The PDK used here is IHP SG13G2 with a modified .lib file: the timing, capacitance and power values were changed, while the .lef, .gds and wire RC files are unchanged. All results below are for the modified .lib, and differ from what the original PDK gives.

File: src/rtl/ofs_plat_prim_almfull_sink_fifo_if.sv
// Handshake bundle for the almost-full sink FIFO.
// It carries the upstream enqueue beats, the ready return, the downstream dequeue and the status outputs.
interface ofs_plat_prim_almfull_sink_fifo_if #(
  parameter int N_DATA_BITS = 64,
  parameter int N_ENTRIES   = 16
);
  localparam int CNT_W = $clog2(N_ENTRIES + 1);

  logic                   enq_valid;
  logic [N_DATA_BITS-1:0] enq_data;
  logic                   almfull_ready;
  logic                   deq_valid;
  logic [N_DATA_BITS-1:0] deq_data;
  logic                   deq_ready;
  logic [CNT_W-1:0]       count;
  logic                   overflow_err;

  modport master (
    output enq_valid, enq_data, deq_ready,
    input  almfull_ready, deq_valid, deq_data, count, overflow_err
  );

  modport slave (
    input  enq_valid, enq_data, deq_ready,
    output almfull_ready, deq_valid, deq_data, count, overflow_err
  );
endinterface

File: src/rtl/ofs_plat_prim_almfull_sink_fifo.sv
// Sink-end buffer for the almost-full ready protocol. It absorbs beats that upstream sends
// without backpressure and re-issues them through a first-word fall-through valid/ready port.
module ofs_plat_prim_almfull_sink_fifo #(
  parameter int N_DATA_BITS        = 64,
  parameter int N_ENTRIES          = 16,
  parameter int N_SLACK            = 4,
  parameter bit SIM_CHECK_OVERFLOW = 1'b1
) (
  input logic clk,
  input logic reset_n,
  ofs_plat_prim_almfull_sink_fifo_if.slave fifo
);
  localparam int PTR_W = $clog2(N_ENTRIES);
  localparam int CNT_W = $clog2(N_ENTRIES + 1);
  localparam logic [CNT_W-1:0] DEPTH       = CNT_W'(N_ENTRIES);
  localparam logic [CNT_W-1:0] READY_LIMIT = CNT_W'(N_ENTRIES - N_SLACK);

  logic [N_DATA_BITS-1:0] mem [N_ENTRIES];
  logic [PTR_W-1:0]       wr_ptr;
  logic [PTR_W-1:0]       rd_ptr;
  logic [CNT_W-1:0]       count;
  logic [CNT_W-1:0]       count_next;
  logic                   almfull_ready;
  logic                   overflow_err;
  logic                   empty;
  logic                   full;
  logic                   deq;
  logic                   enq_accepted;
  logic                   enq_dropped;

  // Full and empty come from count alone, so the pointers never need an extra wrap bit.
  assign empty        = (count == '0);
  assign full         = (count == DEPTH);
  assign deq          = !empty && fifo.deq_ready;
  assign enq_accepted = fifo.enq_valid && (!full || deq);
  assign enq_dropped  = fifo.enq_valid && full && !deq;

  always_comb begin
    count_next = count;
    case ({enq_accepted, deq})
      2'b10:   count_next = count + CNT_W'(1);
      2'b01:   count_next = count - CNT_W'(1);
      default: count_next = count;
    endcase
  end

  // Ready is computed from next-state occupancy, so it drops in the same cycle
  // that count first reaches the slack threshold.
  always_ff @(posedge clk or negedge reset_n) begin
    if (!reset_n) begin
      wr_ptr        <= '0;
      rd_ptr        <= '0;
      count         <= '0;
      almfull_ready <= 1'b0;
      overflow_err  <= 1'b0;
    end else begin
      if (enq_accepted) wr_ptr <= wr_ptr + PTR_W'(1);
      if (deq)          rd_ptr <= rd_ptr + PTR_W'(1);
      count         <= count_next;
      almfull_ready <= (count_next < READY_LIMIT);
      if (enq_dropped) overflow_err <= 1'b1;
    end
  end

  // Storage is not reset; entries are only read after they have been written.
  always_ff @(posedge clk) begin
    if (enq_accepted) mem[wr_ptr] <= fifo.enq_data;
  end

  assign fifo.deq_valid     = !empty;
  assign fifo.deq_data      = mem[rd_ptr];
  assign fifo.count         = count;
  assign fifo.almfull_ready = almfull_ready;
  assign fifo.overflow_err  = overflow_err;

  if (N_ENTRIES < 2 || (N_ENTRIES & (N_ENTRIES - 1)) != 0) begin : g_bad_depth
    $error("N_ENTRIES must be a power of 2 and at least 2");
  end
  if (N_SLACK <= 0 || N_SLACK >= N_ENTRIES) begin : g_bad_slack
    $error("N_SLACK must satisfy 0 < N_SLACK < N_ENTRIES");
  end

`ifndef SYNTHESIS
  always @(posedge clk) begin
    if (reset_n) begin
      if (SIM_CHECK_OVERFLOW && enq_dropped)
        $error("%m: beat dropped, enq_valid while full with no dequeue");
      assert (!(fifo.deq_valid && $isunknown(fifo.deq_data)))
        else $error("%m: deq_data unknown while deq_valid is high");
    end
  end
`endif
endmodule

File: src/flat_wrapper.sv
// flat-port wrapper written by rule: the top's interface ports become plain ports
module ofs_plat_prim_almfull_sink_fifo_flat 
#(
  parameter int N_DATA_BITS        = 64,
  parameter int N_ENTRIES          = 16,
  parameter int N_SLACK            = 4,
  parameter bit SIM_CHECK_OVERFLOW = 1'b1
)
  (clk, reset_n, fifo_enq_valid, fifo_enq_data, fifo_deq_ready, fifo_almfull_ready, fifo_deq_valid, fifo_deq_data, fifo_count, fifo_overflow_err);
  ofs_plat_prim_almfull_sink_fifo_if #(.N_DATA_BITS(N_DATA_BITS), .N_ENTRIES(N_ENTRIES)) fifo_i ();
  input logic clk;
  input logic reset_n;
  input wire logic [$bits(fifo_i.enq_valid)-1:0] fifo_enq_valid;
  input wire logic [$bits(fifo_i.enq_data)-1:0] fifo_enq_data;
  input wire logic [$bits(fifo_i.deq_ready)-1:0] fifo_deq_ready;
  output wire logic [$bits(fifo_i.almfull_ready)-1:0] fifo_almfull_ready;
  output wire logic [$bits(fifo_i.deq_valid)-1:0] fifo_deq_valid;
  output wire logic [$bits(fifo_i.deq_data)-1:0] fifo_deq_data;
  output wire logic [$bits(fifo_i.count)-1:0] fifo_count;
  output wire logic [$bits(fifo_i.overflow_err)-1:0] fifo_overflow_err;
  assign fifo_i.enq_valid = fifo_enq_valid;
  assign fifo_i.enq_data = fifo_enq_data;
  assign fifo_i.deq_ready = fifo_deq_ready;
  assign fifo_almfull_ready = fifo_i.almfull_ready;
  assign fifo_deq_valid = fifo_i.deq_valid;
  assign fifo_deq_data = fifo_i.deq_data;
  assign fifo_count = fifo_i.count;
  assign fifo_overflow_err = fifo_i.overflow_err;
  ofs_plat_prim_almfull_sink_fifo #(.N_DATA_BITS(N_DATA_BITS), .N_ENTRIES(N_ENTRIES), .N_SLACK(N_SLACK), .SIM_CHECK_OVERFLOW(SIM_CHECK_OVERFLOW)) u_core (.clk(clk), .reset_n(reset_n), .fifo(fifo_i));
endmodule
File: config.mk
export PLATFORM = ihp-sg13g2
export DESIGN_NAME = ofs_plat_prim_almfull_sink_fifo_flat
export DESIGN_NICKNAME = d
export VERILOG_FILES = /design/src/rtl/ofs_plat_prim_almfull_sink_fifo_if.sv /design/src/rtl/ofs_plat_prim_almfull_sink_fifo.sv /design/src/flat_wrapper.sv
export SDC_FILE = /design/constraint.sdc
export NUM_CORES = 1
export LEC_CHECK = 0
export ABC_AREA = 1
export BUFFER_PORTS_ARGS = -buffer_cell sg13g2_buf_2
export CORE_ASPECT_RATIO = 0.6
export CORE_MARGIN = 25
export CORE_UTILIZATION = 59
export DETAILED_ROUTE_END_ITERATION = 16
export HOLD_SLACK_MARGIN = 0.03
export LIB_FILES = /design/modified/sg13g2_stdcell_typ_1p20V_25C.lib
export PLACE_DENSITY = 0.9
export SLEW_MARGIN = 10
export SYNTH_ARGS = -nofsm -noshare
export SYNTH_HDL_FRONTEND = slang
export SYNTH_SLANG_ARGS = --single-unit
File: constraint.sdc
create_clock -name clk -period 1.8 [get_ports clk]
set_clock_uncertainty 0.15 [all_clocks]
set_input_delay 0 -clock clk [delete_from_list [all_inputs] [get_ports clk]]
set_output_delay 0 -clock clk [all_outputs]
set_load 0.05 [all_outputs]
File: ihp-sg13g2_excerpts/config.mk
# Some lines of ihp-sg13g2/config.mk
# A value set with ?= is a default, which the design's own settings replace.
export DONT_USE_CELLS += \
sg13g2_lgcp_1 \
sg13g2_sighold \
sg13g2_slgcp_1 \
sg13g2_dfrbp_2
export IO_PLACER_V ?= Metal2
export IO_PLACER_H ?= Metal3
export CORE_MARGIN ?= 17.5
export PLACE_DENSITY ?= 0.65
export MIN_ROUTING_LAYER    ?= Metal2
export MAX_ROUTING_LAYER    ?= Metal5
File: ihp-sg13g2_excerpts/tech.lef
# Some lines of ihp-sg13g2/lef/sg13g2_tech.lef
LAYER Metal1
  TYPE ROUTING ;
  DIRECTION HORIZONTAL ;
  PITCH 0.42 ;
  WIDTH 0.16 ;
END Metal1
LAYER Metal2
  TYPE ROUTING ;
  DIRECTION VERTICAL ;
  PITCH 0.48 ;
  WIDTH 0.20 ;
END Metal2
LAYER Metal3
  TYPE ROUTING ;
  DIRECTION HORIZONTAL ;
  PITCH 0.42 ;
  WIDTH 0.20 ;
END Metal3
LAYER Metal4
  TYPE ROUTING ;
  DIRECTION VERTICAL ;
  PITCH 0.48 ;
  WIDTH 0.20 ;
END Metal4
LAYER Metal5
  TYPE ROUTING ;
  DIRECTION HORIZONTAL ;
  PITCH 0.42 ;
  WIDTH 0.20 ;
END Metal5
# Some lines of ihp-sg13g2/lef/sg13g2_stdcell.lef
SITE CoreSite
  CLASS CORE ;
  SIZE 0.48 BY 3.78 ;
END CoreSite
File: ihp-sg13g2_excerpts/setRC.tcl
# Some lines of ihp-sg13g2/setRC.tcl
# kohm/um and pF/um, for estimates until the routed wires are extracted.
set_layer_rc -layer Metal2 -resistance 2.53519E-03 -capacitance 1.69121E-04
set_layer_rc -layer Metal3 -resistance 1.54329E-03 -capacitance 1.82832E-04
set_layer_rc -layer Metal4 -resistance 6.31424E-04 -capacitance 1.66454E-04
set_layer_rc -layer Metal5 -resistance 6.84051E-04 -capacitance 8.57431E-05
set_wire_rc -signal -resistance 2.07259E-03 -capacitance 1.73072E-04
set_wire_rc -clock -resistance 2.48603E-03 -capacitance 1.44812E-04
File: ihp-sg13g2_excerpts/modified/cells.lib
/* modified .lib: these are not the original PDK's values */
/* An excerpt, not the whole library; the values are the modified ones that the flow read. Cells:
   for some kinds of gate, the type with the most total area after synthesis of the first run. It
   also covers part of the worst setup path after layout of the first run. Some of that path's arcs
   have their delay table, with only the index points near the path's slews and loads. Where several
   tables fit an arc's edges, the slowest sets its delay; tables that set no delay on this path are
   left out. The other tables are samples, cut to their first index points. Other cells, attributes
   and tables are omitted. */
/* /design/modified/sg13g2_stdcell_typ_1p20V_25C.lib (modified) */
library (sg13g2_stdcell_typ_1p20V_25C) {
  delay_model : table_lookup;
  capacitive_load_unit (1,pf);
  leakage_power_unit : "1pW";
  time_unit : "1ns";
  voltage_unit : "1V";
  nom_voltage : 1.2;
  power_lut_template (POWER_7x7ds1) {
    variable_1 : input_transition_time;
    variable_2 : total_output_net_capacitance;
  }
  lu_table_template (TIMING_DELAY_7x7ds1) {
    variable_1 : input_net_transition;
    variable_2 : total_output_net_capacitance;
  }
  power_lut_template (passive_POWER_7x1ds1) {
    variable_1 : input_transition_time;
  }
  cell (sg13g2_a21o_1) {
    area : 12.7008;
    pin (X) {
      direction : "output";
      function : "((A1*A2)+B1)";
      timing () {
        related_pin : "B1";
        timing_sense : positive_unate;
        timing_type : combinational;
        when : "(A1 * !A2)";
        cell_fall (TIMING_DELAY_7x7ds1) {
          index_1 ("0.0186, 0.0966");
          index_2 ("0.001, 0.0234, 0.039");
          values ( \
            "0.0766192, 0.13154, 0.162096", \
            "0.104167, 0.159405, 0.190231" \
          );
        }
      }
    }
    pin (A1) {
      direction : "input";
      capacitance : 0.002473;
    }
    pin (A2) {
      direction : "input";
      capacitance : 0.00255468;
    }
    pin (B1) {
      direction : "input";
      capacitance : 0.00239478;
    }
  }
  cell (sg13g2_a21oi_2) {
    area : 14.5152;
    cell_leakage_power : 116.762;
    pin (Y) {
      direction : "output";
      function : "!((A1*A2)+B1)";
      internal_power () {
        related_pin : "B1";
        rise_power (POWER_7x7ds1) {
          index_1 ("0.0186, 0.0966");
          index_2 ("0.001, 0.0468, 0.078");
          values ( \
            "0.00384039, 0.0047239, 0.00465189", \
            "0.00382852, 0.00434175, 0.00429599" \
          );
        }
      }
    }
    pin (A1) {
      direction : "input";
      capacitance : 0.00528987;
    }
    pin (A2) {
      direction : "input";
      capacitance : 0.00553305;
    }
    pin (B1) {
      direction : "input";
      capacitance : 0.0051325;
    }
  }
  cell (sg13g2_and2_1) {
    area : 9.072;
    cell_leakage_power : 94.9509;
    pin (X) {
      direction : "output";
      function : "(A*B)";
      timing () {
        related_pin : "A";
        timing_sense : positive_unate;
        timing_type : combinational;
        cell_rise (TIMING_DELAY_7x7ds1) {
          index_1 ("0.0186, 0.0966");
          index_2 ("0.001, 0.0234, 0.039");
          values ( \
            "0.0576788, 0.117521, 0.155543", \
            "0.0856839, 0.146373, 0.184329" \
          );
        }
      }
    }
    pin (A) {
      direction : "input";
      capacitance : 0.00266969;
    }
    pin (B) {
      direction : "input";
      capacitance : 0.00266293;
    }
  }
  cell (sg13g2_buf_16) {
    area : 45.36;
    cell_leakage_power : 595.718;
    pin (X) {
      direction : "output";
      function : "A";
    }
    pin (A) {
      direction : "input";
      capacitance : 0.0209714;
    }
  }
  cell (sg13g2_buf_8) {
    area : 23.5872;
    pin (X) {
      direction : "output";
      function : "A";
      timing () {
        related_pin : "A";
        timing_sense : positive_unate;
        timing_type : combinational;
        cell_rise (TIMING_DELAY_7x7ds1) {
          index_1 ("0.0186, 0.0966");
          index_2 ("0.001, 0.1872");
          values ( \
            "0.0625748, 0.144156", \
            "0.10492, 0.187818" \
          );
        }
      }
    }
    pin (A) {
      direction : "input";
      capacitance : 0.0105359;
    }
  }
  cell (sg13g2_dfrbpq_1) {
    area : 48.9888;
    cell_leakage_power : 342.046;
    pin (Q) {
      direction : "output";
      function : "IQ";
    }
    pin (CLK) {
      direction : "input";
      capacitance : 0.00326822;
      internal_power () {
        rise_power (passive_POWER_7x1ds1) {
          index_1 ("0.0186, 0.0966, 0.174");
          values ( \
            "0.0104945, 0.0101275, 0.0101526" \
          );
        }
      }
    }
    pin (D) {
      direction : "input";
      capacitance : 0.00167515;
    }
    pin (RESET_B) {
      direction : "input";
      capacitance : 0.00600226;
    }
    ff (IQ,IQN) {
      clear : "RESET_B'";
      clocked_on : "CLK";
      next_state : "D";
    }
  }
  cell (sg13g2_dfrbpq_2) {
    area : 50.8032;
    pin (Q) {
      direction : "output";
      function : "IQ";
      timing () {
        related_pin : "CLK";
        timing_sense : non_unate;
        timing_type : rising_edge;
        cell_rise (TIMING_DELAY_7x7ds1) {
          index_1 ("0.0186, 0.0966, 0.174");
          index_2 ("0.0468, 0.078, 0.1296");
          values ( \
            "0.203358, 0.240383, 0.30125", \
            "0.235267, 0.272264, 0.333211", \
            "0.257088, 0.29405, 0.354884" \
          );
        }
      }
    }
    pin (CLK) {
      direction : "input";
      capacitance : 0.00327929;
    }
    pin (D) {
      direction : "input";
      capacitance : 0.00167947;
    }
    pin (RESET_B) {
      direction : "input";
      capacitance : 0.00605425;
    }
    ff (IQ,IQN) {
      clear : "RESET_B'";
      clocked_on : "CLK";
      next_state : "D";
    }
  }
  cell (sg13g2_inv_1) {
    area : 5.4432;
    cell_leakage_power : 34.6518;
    pin (Y) {
      direction : "output";
      function : "!(A)";
    }
    pin (A) {
      direction : "input";
      capacitance : 0.00278143;
    }
  }
  cell (sg13g2_inv_4) {
    area : 10.8864;
    pin (Y) {
      direction : "output";
      function : "!(A)";
      timing () {
        related_pin : "A";
        timing_sense : negative_unate;
        timing_type : combinational;
        cell_rise (TIMING_DELAY_7x7ds1) {
          index_1 ("0.0966, 0.174, 0.3294");
          index_2 ("0.001, 0.0936");
          values ( \
            "0.0267168, 0.109069", \
            "0.032655, 0.137892", \
            "0.0395209, 0.182486" \
          );
        }
      }
    }
    pin (A) {
      direction : "input";
      capacitance : 0.0108845;
    }
  }
  cell (sg13g2_mux2_1) {
    area : 18.144;
    cell_leakage_power : 125.633;
    pin (X) {
      direction : "output";
      function : "(!S*A0)+(S*A1)";
      timing () {
        related_pin : "A0";
        timing_sense : positive_unate;
        timing_type : combinational;
        cell_rise (TIMING_DELAY_7x7ds1) {
          index_1 ("0.0186, 0.0966, 0.174");
          index_2 ("0.001, 0.0234, 0.039");
          values ( \
            "0.0832059, 0.157582, 0.204333", \
            "0.120608, 0.195335, 0.242187", \
            "0.14606, 0.221728, 0.26873" \
          );
        }
      }
    }
    pin (A0) {
      direction : "input";
      capacitance : 0.00233566;
    }
    pin (A1) {
      direction : "input";
      capacitance : 0.00242307;
    }
    pin (S) {
      direction : "input";
      capacitance : 0.00424226;
    }
  }
  cell (sg13g2_nand2b_1) {
    area : 9.072;
    cell_leakage_power : 82.3155;
    pin (Y) {
      direction : "output";
      function : "!(!A_N*B)";
      timing () {
        related_pin : "A_N";
        timing_sense : positive_unate;
        timing_type : combinational;
        cell_rise (TIMING_DELAY_7x7ds1) {
          index_1 ("0.0186, 0.0966");
          index_2 ("0.001, 0.0234");
          values ( \
            "0.072405, 0.163413", \
            "0.118763, 0.210564" \
          );
        }
      }
    }
    pin (A_N) {
      direction : "input";
      capacitance : 0.00289241;
    }
    pin (B) {
      direction : "input";
      capacitance : 0.00390273;
    }
  }
  cell (sg13g2_nor2_1) {
    area : 7.2576;
    cell_leakage_power : 35.6571;
    pin (Y) {
      direction : "output";
      function : "!(A+B)";
      internal_power () {
        related_pin : "B";
        rise_power (POWER_7x7ds1) {
          index_1 ("0.0186, 0.0966");
          index_2 ("0.001, 0.0234");
          values ( \
            "0.00141704, 0.00168208", \
            "0.00136412, 0.0015214" \
          );
        }
      }
    }
    pin (A) {
      direction : "input";
      capacitance : 0.00264539;
    }
    pin (B) {
      direction : "input";
      capacitance : 0.00253958;
    }
  }
  cell (sg13g2_nor4_1) {
    area : 10.8864;
    pin (Y) {
      direction : "output";
      function : "!(A+B+C+D)";
      timing () {
        related_pin : "B";
        timing_sense : negative_unate;
        timing_type : combinational;
        cell_rise (TIMING_DELAY_7x7ds1) {
          index_1 ("0.0186, 0.0966, 0.174");
          index_2 ("0.001, 0.0234");
          values ( \
            "0.110973, 0.377816", \
            "0.136035, 0.404107", \
            "0.152795, 0.425111" \
          );
        }
      }
    }
    pin (A) {
      direction : "input";
      capacitance : 0.00259847;
    }
    pin (B) {
      direction : "input";
      capacitance : 0.00261261;
    }
    pin (C) {
      direction : "input";
      capacitance : 0.00258593;
    }
    pin (D) {
      direction : "input";
      capacitance : 0.00246435;
    }
  }
  cell (sg13g2_o21ai_1) {
    area : 9.072;
    cell_leakage_power : 102.578;
    pin (Y) {
      direction : "output";
      function : "!((A1+A2)*B1)";
      timing () {
        related_pin : "A1";
        timing_sense : negative_unate;
        timing_type : combinational;
        cell_rise (TIMING_DELAY_7x7ds1) {
          index_1 ("0.0186, 0.0966, 0.174");
          index_2 ("0.001, 0.0234");
          values ( \
            "0.0909044, 0.304133", \
            "0.129674, 0.348204", \
            "0.154882, 0.38592" \
          );
        }
      }
    }
    pin (A1) {
      direction : "input";
      capacitance : 0.00384357;
    }
    pin (A2) {
      direction : "input";
      capacitance : 0.00380828;
    }
    pin (B1) {
      direction : "input";
      capacitance : 0.00365898;
    }
  }
  cell (sg13g2_or4_1) {
    area : 14.5152;
    cell_leakage_power : 84.3941;
    pin (X) {
      direction : "output";
      function : "(A+B+C+D)";
      timing () {
        related_pin : "A";
        timing_sense : positive_unate;
        timing_type : combinational;
        cell_rise (TIMING_DELAY_7x7ds1) {
          index_1 ("0.0186, 0.0966, 0.174");
          index_2 ("0.001, 0.0234");
          values ( \
            "0.0844375, 0.171489", \
            "0.138288, 0.225148", \
            "0.175499, 0.263902" \
          );
        }
      }
    }
    pin (A) {
      direction : "input";
      capacitance : 0.00222555;
    }
    pin (B) {
      direction : "input";
      capacitance : 0.00214755;
    }
    pin (C) {
      direction : "input";
      capacitance : 0.00211938;
    }
    pin (D) {
      direction : "input";
      capacitance : 0.00204877;
    }
  }
  cell (sg13g2_tiehi) {
    area : 7.2576;
    cell_leakage_power : 38.3236;
    pin (L_HI) {
      direction : "output";
      function : "1";
    }
  }
  cell (sg13g2_xnor2_1) {
    area : 14.5152;
    cell_leakage_power : 116.86;
    pin (Y) {
      direction : "output";
      function : "!(A^B)";
      timing () {
        related_pin : "A";
        timing_sense : non_unate;
        timing_type : combinational;
        cell_rise (TIMING_DELAY_7x7ds1) {
          index_1 ("0.0186, 0.0966, 0.174");
          index_2 ("0.001, 0.0234, 0.039");
          values ( \
            "0.0571159, 0.195736, 0.290164", \
            "0.0860347, 0.229512, 0.324323", \
            "0.104, 0.258685, 0.354315" \
          );
        }
      }
    }
    pin (A) {
      direction : "input";
      capacitance : 0.00612775;
    }
    pin (B) {
      direction : "input";
      capacitance : 0.00554626;
    }
  }
}
(results with the modified .lib)
---- Yosys cells after proc, flatten, opt, wreduce, memory -nomap -nowiden ----
Memory sizes are Yosys's and may differ from the RTL's.
Cells that the tools add are included.
storage, ports and cells
  input bits .............................. 68
  memories ................................ 1
  memory bits (writable) .................. 1024
  register bits after elaboration ......... 15
memories
  name        depth  bits a word  read ports  clocked after memory_dff  write ports  RTL line                               source
  u_core.mem  16     64           1           0                         1            ofs_plat_prim_almfull_sink_fifo.sv:18  logic [N_DATA_BITS-1:0] mem [N_ENTRIES];
cells by class
  $lt $le $gt $ge ......................... 1
  add/sub/neg operators ................... 4
  reduce and logical (&&, ||, !) cells .... 9
  equality and inequality tests ........... 3
  mux-type cells .......................... 3
operators with widths
  kind                                                                           number
  5-bit one-hot mux with 2 select lines                                          1
  4-bit by 1-bit adder with 4-bit output (second input constant)                 2
  5-bit by 1-bit adder with 5-bit output (second input constant)                 1
  5-bit equality test (second input constant)                                    1
  5-bit logical NOT                                                              1
  5-bit by 4-bit less-than comparator with 1-bit output (second input constant)  1
  5-bit by 1-bit subtractor with 5-bit output (second input constant)            1
  1-bit logical AND                                                              4
  1-bit logical NOT                                                              3
  2-bit by 1-bit equality test with 1-bit output (second input constant)         1
  2-bit equality test (second input constant)                                    1
  1-bit two-way mux                                                              2
  1-bit logical OR                                                               1

---- Longest topological paths before layout ----
Gate-level depths: netlist of the first run.
  depth in word-level cells ............... 8
  mapped depth ............................ 15
  depth with buffers taken out ............ 14

---- Worst setup path after synthesis of the first run ----
No wires, ideal clock.
  path type ............................... flip-flop to flip-flop
  start ................................... reg u_core.count[0] (netlist: u_core.fifo.count[0])
  end ..................................... mem u_core.mem[9][62]
  period minus slack after synthesis ...... 1.562 ns
  slack ................................... 0.238 ns
  path buffers ............................ 4
  data arrival time ....................... 1.310 ns
  setup time .............................. 0.102 ns
  data required time ...................... 1.548 ns
  stages on the path, launching flop included .. 16
  cell sequence ........................... dfrbpq_1 > buf_8 > nor2_2 > inv_4 > nor2_2 > a21oi_2 > inv_4 > nor2b_2 > and2_2 > inv_4 > nor2_2 > buf_8 > buf_16 > buf_16 > nor2_2 > a21oi_2
between the ends
  longest elaborated chain between the ends .. 7
  elaborated cells between the ends (all ways) .. 9
  those cells by class .................... eq/ne (1); mux (2); reduce/logical (6)
ends and longest elaborated chain
  element                                    RTL line                               source
  start: declaration                         ofs_plat_prim_almfull_sink_fifo.sv:21  logic [CNT_W-1:0] count;
  start signal: assignment                   ofs_plat_prim_almfull_sink_fifo.sv:59  count <= count_next;
  5-bit logical NOT                          ofs_plat_prim_almfull_sink_fifo.sv:32  assign empty = (count == '0);
  1-bit logical NOT                          ofs_plat_prim_almfull_sink_fifo.sv:34  assign deq = !empty && fifo.deq_ready;
  1-bit logical AND                          ofs_plat_prim_almfull_sink_fifo.sv:34
  1-bit logical OR *                         ofs_plat_prim_almfull_sink_fifo.sv:35  assign enq_accepted = fifo.enq_valid && (!full || deq);
  1-bit logical AND *                        ofs_plat_prim_almfull_sink_fifo.sv:35
  1-bit two-way mux *                        ofs_plat_prim_almfull_sink_fifo.sv:67  if (enq_accepted) mem[wr_ptr] <= fifo.enq_data;
  1-bit two-way mux (implied by the code) *  ofs_plat_prim_almfull_sink_fifo.sv:67
  end: declaration                           ofs_plat_prim_almfull_sink_fifo.sv:18
Every way passes the cells marked *; elsewhere a longest branch is shown, timed or not.

---- Final worst setup path of the first run ----
  start ................................... reg u_core.rd_ptr[0]
  end ..................................... out fifo_deq_data[31]
between the ends
  longest elaborated chain between the ends .. 1
ends and longest elaborated chain
  element                   RTL line                               source
  start: declaration        ofs_plat_prim_almfull_sink_fifo.sv:20  logic [PTR_W-1:0] rd_ptr;
  start signal: assignment  ofs_plat_prim_almfull_sink_fifo.sv:58  if (deq) rd_ptr <= rd_ptr + PTR_W'(1);
  memory 16 x 64 bit        --
  end: declaration          flat_wrapper.sv:18                     output wire logic [$bits(fifo_i.deq_data)-1:0] fifo_deq_data;
Every way passes these cells.

---- Use of the excerpt's cells after synthesis of the first run ----
cells by type
  library cell                   number  area (um^2)
  dfrbpq_1                       1039    50899.4
  nor2_1                         1007    7308.4
  a21oi_2                        490     7112.4
  buf_16                         131     5942.2
  buf_8                          122     2877.6
  inv_1                          322     1752.7
  and2_1                         76      689.5
  nor4_1                         61      664.1
  a21o_1                         14      177.8
  mux2_1                         9       163.3
  xnor2_1                        7       101.6
  inv_4                          5       54.4
  nand2b_1                       5       45.4
  or4_1                          2       29.0
  o21ai_1                        3       27.2
  tiehi                          1       7.3
  types not in the excerpt (17)  2107    20967.3
  total                          5401    98819.6

---- Worst setup path after layout of the first run, arc by arc ----
With extracted wires. A load is pins plus wire; the timer also models wire resistance, so a delay can differ from the table's value at that load.
launch
  path type ............................... flip-flop to output port
  launch clock arrival .................... 0.5041 ns
arc by arc
  library cell  timing arc  transitions   input wire delay (ns)  input slew (ns)  fanout  load capacitance (pF)  cell delay (ns)  output arrival (ns)
  dfrbpq_2      CLK -> Q    rise -> rise  0.0000                 0.0358           6       0.0713                 0.2379           0.7420
  nor2_2        A -> Y      rise -> fall  0.0023                 0.1279           3       0.0492                 0.1405           0.8847
  inv_4         A -> Y      fall -> rise  0.0007                 0.1025           3       0.0558                 0.0757           0.9611
  buf_16        A -> X      rise -> rise  0.0020                 0.0675           8       0.1064                 0.1103           1.0733
  buf_8         A -> X      rise -> rise  0.0035                 0.0460           7       0.0633                 0.1041           1.1810
  buf_4         A -> X      rise -> rise  0.0023                 0.0495           7       0.0488                 0.1414           1.3247
  nor2b_1       A -> Y      rise -> fall  0.0009                 0.0715           1       0.0136                 0.0746           1.4002
  nor4_1        B -> Y      fall -> rise  0.0003                 0.0579           1       0.0166                 0.3092           1.7097
  nor3_1        C -> Y      rise -> fall  0.0004                 0.3240           1       0.0091                 0.1213           1.8313
  a21o_1        B1 -> X     fall -> fall  0.0001                 0.0884           1       0.0148                 0.1351           1.9666
  buf_8         A -> X      fall -> fall  0.0002                 0.0525           1       0.0571                 0.1102           2.0769
end of the path
  data arrival time ....................... 2.0786 ns
  data required time ...................... 1.6500 ns
  slack ................................... -0.4286 ns

(results with the modified .lib)
==> flow_summary_export.csv, run 1 <==
group,metric,value,unit
sta,post-route-period-util,124,%
cells_and_area,final-seq-area,50900,um^2
cells_and_area,nets,7371,
clock_tree,cts_inserted_buffers,179,
logic_synthesis,dominant_combinational_cell_family_by_area_after_synthesis,"simple AND/OR/NAND/NOR gates",
critical_path,startpoint,"u_core.rd_ptr[0]",
drt,drt_first_iter_violations,6201,
grt,metal2_track_utilization_from_global_routing,38.3,%
grt,global_route_metal3_usage,22.6,%
grt,globalRoutemetal4Util,2.62,%
cells_and_area,multi_input_comb_area,36700,um^2
critical_path,worst_path_dominant_cell_family,"simple AND/OR/NAND/NOR gates",
sta,report.final.hold_viol_count,0,
drt,drt_drc_violations_left,0,
critical_path,r2r_end,"u_core.mem[2][5]",
critical_path,criticalPathCategory,"reg2out",
drt,dr_wl_metal3,113000,um
critical_path,critPathLaunchType,"flop",
cells_and_area,layout_commonest_cell,"sg13g2_dfrbpq_1",
logic_synthesis,synth-compound-area-share,17.5,%
die,die_w,578,um
sta,final.hold.worst_slack,0.0919,ns
logic_synthesis,synthesis.area,98800,um^2
sta,timing.final.crit_period,2.23,ns
critical_path,r2r.worst_path.cells,12,
job,max_cap_violations,0,
critical_path,critical_path_buf_inv_count,5,
placement,port-buffer-count,139,
die,die_area,212000,um^2
min_path,timing.hold.worst.class,"reg2reg",
run_status,run_status,"finished, violations left",
sta,count_of_final_max_slew_check_failures,0,
grt,grt_pass1_vias,47633,
clock_tree,h_tree_depth_reported_by_cts,5,
drt,ant_nets,0,
clock_tree,tritoncts_clock_tree,"done",
die,chipHeight,367,um
placement,gp_routability_congestion,0.480,
sta,finalSetupViolations,64,
pwr,cell_pwr_density,948,nW/um^2
critical_path,timing.critical_path.required,1.65,ns
critical_path,crit_slowest_cell,"sg13g2_nor4_1",
logic_synthesis,ys.flop_type,"sg13g2_dfrbpq_1",
grt,wire_length_of_the_first_global_routing_pass,384000,um
critical_path,critPathCapture,"fifo_deq_data[31]",
logic_synthesis,postSynthRegisterBits,1039,
run_status,violations,"max-fanout violations, negative setup slack",
critical_path,critPathMostFrequentCell,"sg13g2_buf_8",
critical_path,cp_data_arrival_time,2.08,ns
clock_tree,cts_root_buf,"sg13g2_buf_16",
grt,grt_start_max_net_pins,17,
pwr,report.power.total,117,mW
drt,route.vias.total,51768,
sta,timing_worst_slew_pin_value,0.374,ns
cells_and_area,share_of_the_core_filled_with_cells_in_the_final_layout,74.7,%
critical_path,worst_r2r_startpoint,"u_core.fifo.count[2]",
sta,fanout_violations,1,
sta,fmax,0.449,GHz
critical_path,cp-end-kind,"primary output",
logic_synthesis,syn_avg_cell_area,18.3,um^2
cells_and_area,layout.filler_cells,5599,
cells_and_area,area_delta_synth_final,25.1,%
grt,gr-max-usage-layer,"Metal2",
cells_and_area,antenna_cells,0,
logic_synthesis,synth_sequential_area_ratio,51.5,%
clock_tree,numClockSinks,1039,
placement,detailedPlace.worstSlack,-0.317,ns
clock_tree,clkLatencyLatePin,0.51,ns
die,initial_core_util,59.7,%
critical_path,worstPathMaxFanout,8,
sta,worst_path_setup_slack_after_routing,-0.429,ns
pwr,p_leak,2380,nW
die,placementRows,83,
grt,total_congestion_overflow,0,
critical_path,worstPathCellList,"nor2_2, inv_4, buf_16, buf_8, buf_4, nor2b_1, nor4_1, nor3_1, a21o_1, buf_8",
cells_and_area,layout.cells.most_common_list,"sg13g2_dfrbpq_1 (1034), sg13g2_tiehi (1024), sg13g2_nor2_1 (962)",
clock_tree,path_clk_slew,0.04,ns
critical_path,worstSetupPathDepth,10,
pwr,worst_ir_drop_vdd,0.0318,V
drt,final_routed_wire_length_divided_by_cell_count,40.2,um
logic_synthesis,netlist-cell-type-count,33,
critical_path,cpPeakStageDelay,0.31,ns
logic_synthesis,synth-xor-area-share,0.118,%
grt,grt_use_total,15.4,%
drt,totalWireLength,293000,um
logic_synthesis,synth_mux_area_share,0.165,%
logic_synthesis,yosysWarnings,1,
sta,slew_headroom,85.1,%
logic_synthesis,simple_gate_share_of_the_synthesized_area,17.8,%
drt,drtPass1Iterations,5,
die,floorplan.io_pins,140,
grt,antenna_found_initial,0,
clock_tree,ctsLongestPathBuffers,4,
logic_synthesis,synth_cells,5401,
placement,dp_hpwl,164000,um
drt,route.layer.metal2.wl,133000,um
cells_and_area,final_layout_size_suffix_gt1_share,30.1,%
die,core-area,166000,um^2
critical_path,minimum_setup_slack_among_reg_to_reg_paths,0,ns
drt,routed-wl-metal4,46000,um
sta,grt_setup_unrepaired,"yes",
drt,vias_per_cell,7.09,
die,nWellTaps,0,
metal layers:
metal   part of all wire, %  vias to the layer above
Metal1                    -                    21665
Metal2                   45                    24573
Metal3                   39                     5348
Metal4                   16                      182
Metal5                 0.47                        -
registers in the layout, summed over array words and instances (netlist names):
register                   flops
u_core.fifo.almfull_ready      1
u_core.fifo.count              5
u_core.fifo.overflow_err       1
u_core.mem                  1024
u_core.rd_ptr                  4
u_core.wr_ptr                  4
worst reg2reg max path: stages (launching register included):
cell             delay, ns
sg13g2_dfrbpq_1       0.18
sg13g2_nor2_2         0.05
sg13g2_inv_4          0.02
sg13g2_nor2_2         0.04
sg13g2_a21oi_2        0.13
sg13g2_inv_4          0.06
sg13g2_nor3_2         0.10
sg13g2_inv_2          0.07
sg13g2_nor2_2         0.09
sg13g2_buf_2          0.25
sg13g2_buf_1          0.31
sg13g2_nor2_1         0.10
sg13g2_a21oi_1        0.11
cells in the mapped netlist, drive strengths merged, types with 7 or more instances:
master | number | area, um^2
buf | 490 | 10900
a21oi | 1259 | 14100
xnor2 | 7 | 102
and2 | 77 | 700
mux2 | 9 | 163
a21o | 14 | 178
nor2b | 156 | 1430
nor3 | 238 | 2180
a221oi | 171 | 2480
nor2 | 1483 | 12500
dfrbpq | 1039 | 50900
a22oi | 45 | 488
inv | 336 | 1870
nor4 | 61 | 664
final cells by class:
class                      count  share of cell area [%]
clock buffer                 182                    6.65
multi-input combinational   3535                    29.7
tie                         1024                    6.01
sequential                  1039                    41.2
inverter                     336                    1.63
timing repair buffer        1188                    14.8
repair_timing:
item | in CTS | in global routing
hold endpoints to repair | 1054 | 1
pin swaps | 70 | 104
setup buffers | 21 | 40
setup endpoints to repair | 68 | 494
gates resized for setup | 635 | 390
hold buffers | 130 | 1
per-stage QoR:
step / TNS, ns / instances / instance area (um^2)
2_1_floorplan: 0 / 6424 / 106000
3_3_place_gp: 0 / 6930 / 106000
3_5_place_dp: -6.54 / 6935 / 106000
4_1_cts: -16.35 / 7267 / 121000
5_1_grt: -28.00 / 7304 / 124000
6_report: -17.58 / 7304 / 124000
how the worst min path moves through the flow:
stage | from | endpoint | slack (ns) | cells after the start
5_1_grt | fifo_enq_valid | u_core.fifo.count[0] | 0.06 | 5
4_1_cts | fifo_enq_valid | u_core.wr_ptr[1] | 0.04 | 5
2_1_floorplan | reset_n | u_core.fifo.almfull_ready | -0.07 | 0
3_3_place_gp | fifo_enq_data[38] | u_core.mem[8][38] | 0.04 | 3
3_5_place_dp | fifo_enq_data[38] | u_core.mem[8][38] | 0.04 | 3
6_report | u_core.fifo.overflow_err | u_core.fifo.overflow_err | 0.09 | 2
kinds of logic after synthesis:
logic type | count (synthesis)
buffers and inverters | 826
flip-flops | 1039
AND/OR/NAND/NOR | 2026
XOR/XNOR | 8
multiplexers | 9
AO/OA/AOI/OAI | 1492
other | 1
power breakdown:
group | internal [mW] | switching (mW) | total (mW)
combinational | 17.4 | 26.2 | 43.6
sequential | 44.6 | 5.78 | 50.4
clock | 14.2 | 8.94 | 23.2
No activity file was read; power rests on OpenSTA's default activity.
==> run 2, diff against run 1 <==
Settings changed: MAX_ROUTING_LAYER set to Metal4.
(results with the modified .lib)
==> flow_summary_export.csv, run 2 (synthesis gave the netlist of run 1 again) <==
group,metric,value,unit
cells_and_area,nets,7384,
clock_tree,path_clk_slew,0.03,ns
critical_path,worstPathMaxFanout,8,
sta,finalSetupViolations,66,
die,nWellTaps,0,
clock_tree,h_tree_depth_reported_by_cts,5,
cells_and_area,layout_commonest_cell,"sg13g2_dfrbpq_1",
cells_and_area,largest_registers,"u_core.mem: 1024 flops, u_core.fifo.count: 5 flops",
sta,fmax,0.445,GHz
grt,grt_pass1_vias,47875,
cells_and_area,layout.cells.most_common_list,"sg13g2_dfrbpq_1 (1035), sg13g2_tiehi (1024), sg13g2_nor2_1 (956)",
min_path,timing.hold.worst.class,"reg2reg",
cells_and_area,stdcell_count,7317,
critical_path,criticalPathCategory,"reg2out",
placement,port-buffer-count,139,
clock_tree,cts_inserted_buffers,179,
die,die_w,578,um
placement,detailedPlace.worstSlack,-0.317,ns
drt,vias_per_cell,7.16,
die,core-area,166000,um^2
critical_path,cp-end-kind,"primary output",
sta,slew_headroom,84.6,%
placement,dp.cells,6935,
drt,routed-wl-metal4,44200,um
sta,post-route-period-util,125,%
cells_and_area,registers.top_by_ff_count,"u_core.mem",
grt,grt_start_max_net_pins,17,
grt,antenna_found_initial,0,
clock_tree,numClockSinks,1039,
drt,drt_drc_violations_left,0,
sta,report.final.hold_viol_count,0,
critical_path,timing.critical_path.required,1.65,ns
sta,final.hold.worst_slack,0.0882,ns
sta,timing.final.crit_period,2.25,ns
die,placementRows,83,
clock_tree,cts_root_buf,"sg13g2_buf_16",
drt,ant_nets,0,
placement,area_after_detailed_placement,106000,um^2
pwr,cell_pwr_density,947,nW/um^2
drt,route.vias.total,52371,
pwr,report.power.total,118,mW
die,floorplan.io_pins,140,
drt,route.layer.metal2.wl,134000,um
cells_and_area,antenna_cells,0,
drt,drtPass1Iterations,5,
critical_path,cp_data_arrival_time,2.10,ns
run_status,violations,"max-fanout violations, negative setup slack",
job,max_cap_violations,0,
sta,grt_setup_unrepaired,"yes",
sta,worst_path_setup_slack_after_routing,-0.445,ns
clock_tree,ctsLongestPathBuffers,4,
sta,fin_setup_tns,-16.17,ns
sta,fanout_violations,1,
drt,drt_first_iter_violations,6484,
die,chipHeight,367,um
critical_path,critPathLaunchType,"flop",
placement,dp_hpwl,164000,um
placement,gp_routability_congestion,0.589,
die,initial_core_util,59.7,%
pwr,worst_ir_drop_vdd,0.0295,V
drt,totalWireLength,294000,um
cells_and_area,layout.cell_area.non_filler,124000,um^2
grt,total_congestion_overflow,0,
grt,wire_length_of_the_first_global_routing_pass,386000,um
clock_tree,clkLatencyLatePin,0.52,ns
cells_and_area,final_layout_size_suffix_gt1_share,30.5,%
cells_and_area,largest_register_ffs,1024,
die,die_area,212000,um^2
clock_tree,tritoncts_clock_tree,"done",
sta,count_of_final_max_slew_check_failures,0,
cells_and_area,area_delta_synth_final,25.5,%
grt,grt_use_total,21.3,%
drt,final_routed_wire_length_divided_by_cell_count,40.2,um
sta,timing_worst_slew_pin_value,0.386,ns
pwr,p_leak,2370,nW
drt,dr_wl_metal3,116000,um
run_status,run_status,"finished, violations left",
cells_and_area,share_of_the_core_filled_with_cells_in_the_final_layout,74.9,%
[run 2: cell types whose count changed in the layout (fill, tap and decap cells not counted), moves of 4 or more]
cell,delta
sg13g2_buf_2,+12
sg13g2_buf_8,+11
sg13g2_buf_1,-10
sg13g2_nor2_1,-6
sg13g2_nor2_2,+6
sg13g2_a21oi_1,-4
sg13g2_a21oi_2,+4
[run 2: critical path: stages (launching register included)]
cell and delay, ns:
sg13g2_dfrbpq_2 0.24, sg13g2_nor2_2 0.13, sg13g2_buf_8 0.17, sg13g2_buf_16 0.12, sg13g2_buf_16 0.09, sg13g2_buf_16 0.08, sg13g2_a21oi_2 0.09, sg13g2_inv_2 0.06
sg13g2_a221oi_1 0.21, sg13g2_nor2_2 0.11, sg13g2_a22oi_1 0.12, sg13g2_inv_2 0.06, sg13g2_buf_8 0.11
[run 2: path summary, 6_finish.rpt]
path / from / cells past startpoint / slack, ns / to
max in group asynchronous: reset_n / 3 / 0.93 / u_core.fifo.count[0]
setup / recovery: u_core.rd_ptr[0] / 12 / -0.45 / fifo_deq_data[2]
hold reg to reg: u_core.fifo.overflow_err / 2 / 0.09 / u_core.fifo.overflow_err
min in group asynchronous: reset_n / 3 / 0.33 / u_core.rd_ptr[2]
setup reg to reg: u_core.fifo.count[4] / 12 / -0.05 / u_core.mem[4][7]
hold / removal: u_core.fifo.overflow_err / 2 / 0.09 / u_core.fifo.overflow_err
[run 2: timing repair]
item	CTS	global route
gates cloned	0	0
hold buffers	130	0
setup endpoints to repair	68	503
setup buffers	21	51
hold endpoints to repair	1054	0
gates resized for setup	635	443
pin swaps	70	108
[run 2: power breakdown]
group	switching, mW	internal [mW]
clock network	8.99	14.2
logic	26.3	17.6
registers	5.78	44.6
[run 2: routing by layer]
| layer | part of all wire [%] | global-route usage, % | up-vias |
|---|---|---|---|
| Metal2 | 46 | 38.3 | 25093 |
| Metal1 | - | - | 21692 |
| Metal5 | 0 | - | - |
| Metal3 | 39 | 22.6 | 5586 |
| Metal4 | 15 | 2.74 | 0 |
[run 2: final cells by class]
| class | instances | area (um^2) |
|---|---|---|
| clock buffers | 182 | 8220 |
| multi-input cells | 3535 | 36800 |
| tie cells | 1024 | 7430 |
| fillers | 5595 | 41500 |
| inverters | 336 | 2010 |
| repair buffers | 1201 | 18700 |
| flip-flops and latches | 1039 | 50900 |
==> run 3, diff against run 2 <==
Settings changed: CORE_UTILIZATION 59 to 35, PLACE_DENSITY 0.9 to 0.62.
(results with the modified .lib)
==> flow_summary_export.csv, run 3 (synthesis gave the netlist of run 1 again) <==
group,metric,value,unit
cells_and_area,multi_input_comb_area,36200,um^2
sta,grt_setup_unrepaired,"yes",
die,core-area,280000,um^2
sta,worst_path_setup_slack_after_routing,-0.220,ns
cells_and_area,nets,7361,
drt,totalWireLength,223000,um
clock_tree,h_tree_depth_reported_by_cts,5,
placement,area_after_detailed_placement,106000,um^2
run_status,run_status,"finished, violations left",
cells_and_area,layout_commonest_cell,"sg13g2_dfrbpq_1",
critical_path,cp-end-kind,"primary output",
pwr,p_leak,6910,nW
job,max_cap_violations,0,
placement,port-buffer-count,139,
drt,drtPass1Iterations,5,
cells_and_area,final_layout_size_suffix_gt1_share,28.1,%
cells_and_area,area_delta_synth_final,23.6,%
placement,gp_routability_congestion,0.580,
die,initial_core_util,35.3,%
clock_tree,clkLatencyLatePin,0.51,ns
critical_path,timing.critical_path.required,1.65,ns
critical_path,criticalPathCategory,"reg2out",
min_path,worst_hold_path.num_cells,2,
sta,count_of_final_max_slew_check_failures,0,
sta,timing.final.crit_period,2.02,ns
min_path,holdPathEnd,"u_core.fifo.overflow_err",
critical_path,r2r_end,"u_core.mem[8][50]",
grt,grt_use_total,11.3,%
min_path,timing.hold.worst.start,"u_core.fifo.overflow_err",
drt,vias_per_cell,5.68,
grt,total_congestion_overflow,0,
cells_and_area,layout.cell_area.non_filler,122000,um^2
sta,finalSetupViolations,64,
cells_and_area,layout.filler_cells,16386,
clock_tree,cts_root_buf,"sg13g2_buf_16",
die,nWellTaps,0,
critical_path,worstPathMaxFanout,7,
pwr,cell_pwr_density,903,nW/um^2
clock_tree,cts_inserted_buffers,179,
critical_path,worst_r2r_startpoint,"u_core.fifo.count[4]",
pwr,worst_ir_drop_vdd,0.0200,V
sta,slew_headroom,84.3,%
drt,ant_nets,0,
drt,final_routed_wire_length_divided_by_cell_count,30.6,um
cells_and_area,final-seq-area,50900,um^2
run_status,violations,"max-fanout violations, negative setup slack",
cells_and_area,registers.top_by_ff_count,"u_core.mem",
die,die_area,340000,um^2
pwr,report.power.total,110,mW
die,die_w,736,um
sta,post-route-period-util,112,%
die,floorplan.io_pins,140,
sta,timing_worst_slew_pin_value,0.393,ns
grt,grt_pass1_vias,44410,
critical_path,r2r.worst_path.cells,13,
die,chipHeight,462,um
clock_tree,ctsLongestPathBuffers,4,
sta,report.final.hold_viol_count,0,
sta,fmax,0.495,GHz
drt,route.vias.total,41466,
sta,fanout_violations,1,
clock_tree,numClockSinks,1039,
grt,wire_length_of_the_first_global_routing_pass,331000,um
drt,drt_drc_violations_left,0,
cells_and_area,antenna_cells,0,
drt,drt_first_iter_violations,2095,
clock_tree,tritoncts_clock_tree,"done",
cells_and_area,layout.cells.most_common_list,"sg13g2_dfrbpq_1 (1035), sg13g2_tiehi (1024), sg13g2_nor2_1 (985)",
cells_and_area,largest_registers,"u_core.mem: 1024 flops, u_core.fifo.count: 5 flops",
critical_path,critPathLaunchType,"flop",
critical_path,minimum_setup_slack_among_reg_to_reg_paths,0.08,ns
clock_tree,path_clk_slew,0.03,ns
grt,antenna_found_initial,1,
cells_and_area,largest_register_ffs,1024,
grt,grt_start_max_net_pins,17,
min_path,timing.hold.worst.class,"reg2reg",
die,placementRows,108,
placement,dp_hpwl,169000,um
critical_path,cp_data_arrival_time,1.87,ns
[run 3: cell count changes in the layout (fill, tap and decap cells not counted), moves of 21 or more]
cell            before  now
sg13g2_buf_1       346  387
sg13g2_buf_8       307  267
sg13g2_nor2_1      956  985
sg13g2_nor2_2      527  498
sg13g2_nor3_1      162  187
sg13g2_nor3_2       76   51
sg13g2_a21oi_1     709  730
sg13g2_a21oi_2     550  529
[run 3: area by class of cell]
class                   count  share of cell area (%)
flip-flops and latches   1039                    41.7
multi-input cells        3535                    29.6
repair buffers           1178                    14.2
clock buffers             182                    6.73
tie cells                1024                    6.09
inverters                 336                    1.62
[run 3: worst max-delay path by stage]
| stage | from | endpoint | slack (ns) | cells past startpoint |
|---|---|---|---|---|
| after floorplan | u_core.fifo.count[0] | u_core.mem[9][62] | 0.24 | 15 |
| after global placement | u_core.rd_ptr[0] | fifo_deq_data[42] | -0.04 | 10 |
| after detailed placement | u_core.rd_ptr[0] | fifo_deq_data[42] | -0.05 | 10 |
| after CTS | u_core.rd_ptr[0] | fifo_deq_data[55] | -0.36 | 12 |
| after global routing | u_core.rd_ptr[0] | fifo_deq_data[55] | -0.41 | 12 |
| final | u_core.rd_ptr[0] | fifo_deq_data[56] | -0.22 | 12 |
[run 3: stage by stage]
stage / hold WS (ns) / cells / TNS [ns] / util, % / setup slack (ns)
floorplan: -0.0675 / 6424 / 0 / - / 0.238
global placement: 0.0559 / 6949 / -0.0835 / 37.9 / -0.0384
detailed placement: 0.0566 / 6951 / -0.266 / 37.9 / -0.0458
CTS: 0.0315 / 7269 / -17.05 / 42.8 / -0.361
global route: 0.0701 / 7294 / -21.33 / 43.6 / -0.411
finish: 0.0909 / 7294 / -10.12 / 43.6 / -0.220
[run 3: worst max-delay path, stage by stage, from the launching register on]
cell and delay [ns]:
sg13g2_dfrbpq_2 0.23, sg13g2_nor2_2 0.12, sg13g2_buf_8 0.13, sg13g2_buf_16 0.10, sg13g2_buf_16 0.09, sg13g2_buf_16 0.09
sg13g2_buf_16 0.08, sg13g2_a221oi_1 0.13, sg13g2_mux2_1 0.13, sg13g2_inv_1 0.03, sg13g2_a22oi_1 0.07, sg13g2_inv_1 0.05
sg13g2_buf_4 0.12
[run 3: timing repair]
| action | in CTS | in global routing |
|---|---|---|
| endpoints found under the setup margin | 68 | 201 |
| setup buffers | 11 | 26 |
| pin swaps | 37 | 86 |
| hold buffers | 125 | 2 |
| endpoints found under the hold margin | 1054 | 1 |
| resized for setup | 496 | 270 |
[run 3: power by group]
group | internal (mW) | switching (mW) | total, mW
Sequential | 44.6 | 4.52 | 49.1
Combinational | 16.8 | 21.6 | 38.4
Clock | 14.2 | 8.53 | 22.8
Total | 75.6 | 34.6 | 110
[run 3: layer usage]
layer / vias to the layer above / wire (um) / track usage, %
Metal3: 669 / 111000 / 15.2
Metal1: 21621 / - / -
Metal2: 19176 / 107000 / 17.7
Metal4: 0 / 4880 / 0.216
Metal5: - / 0 / -
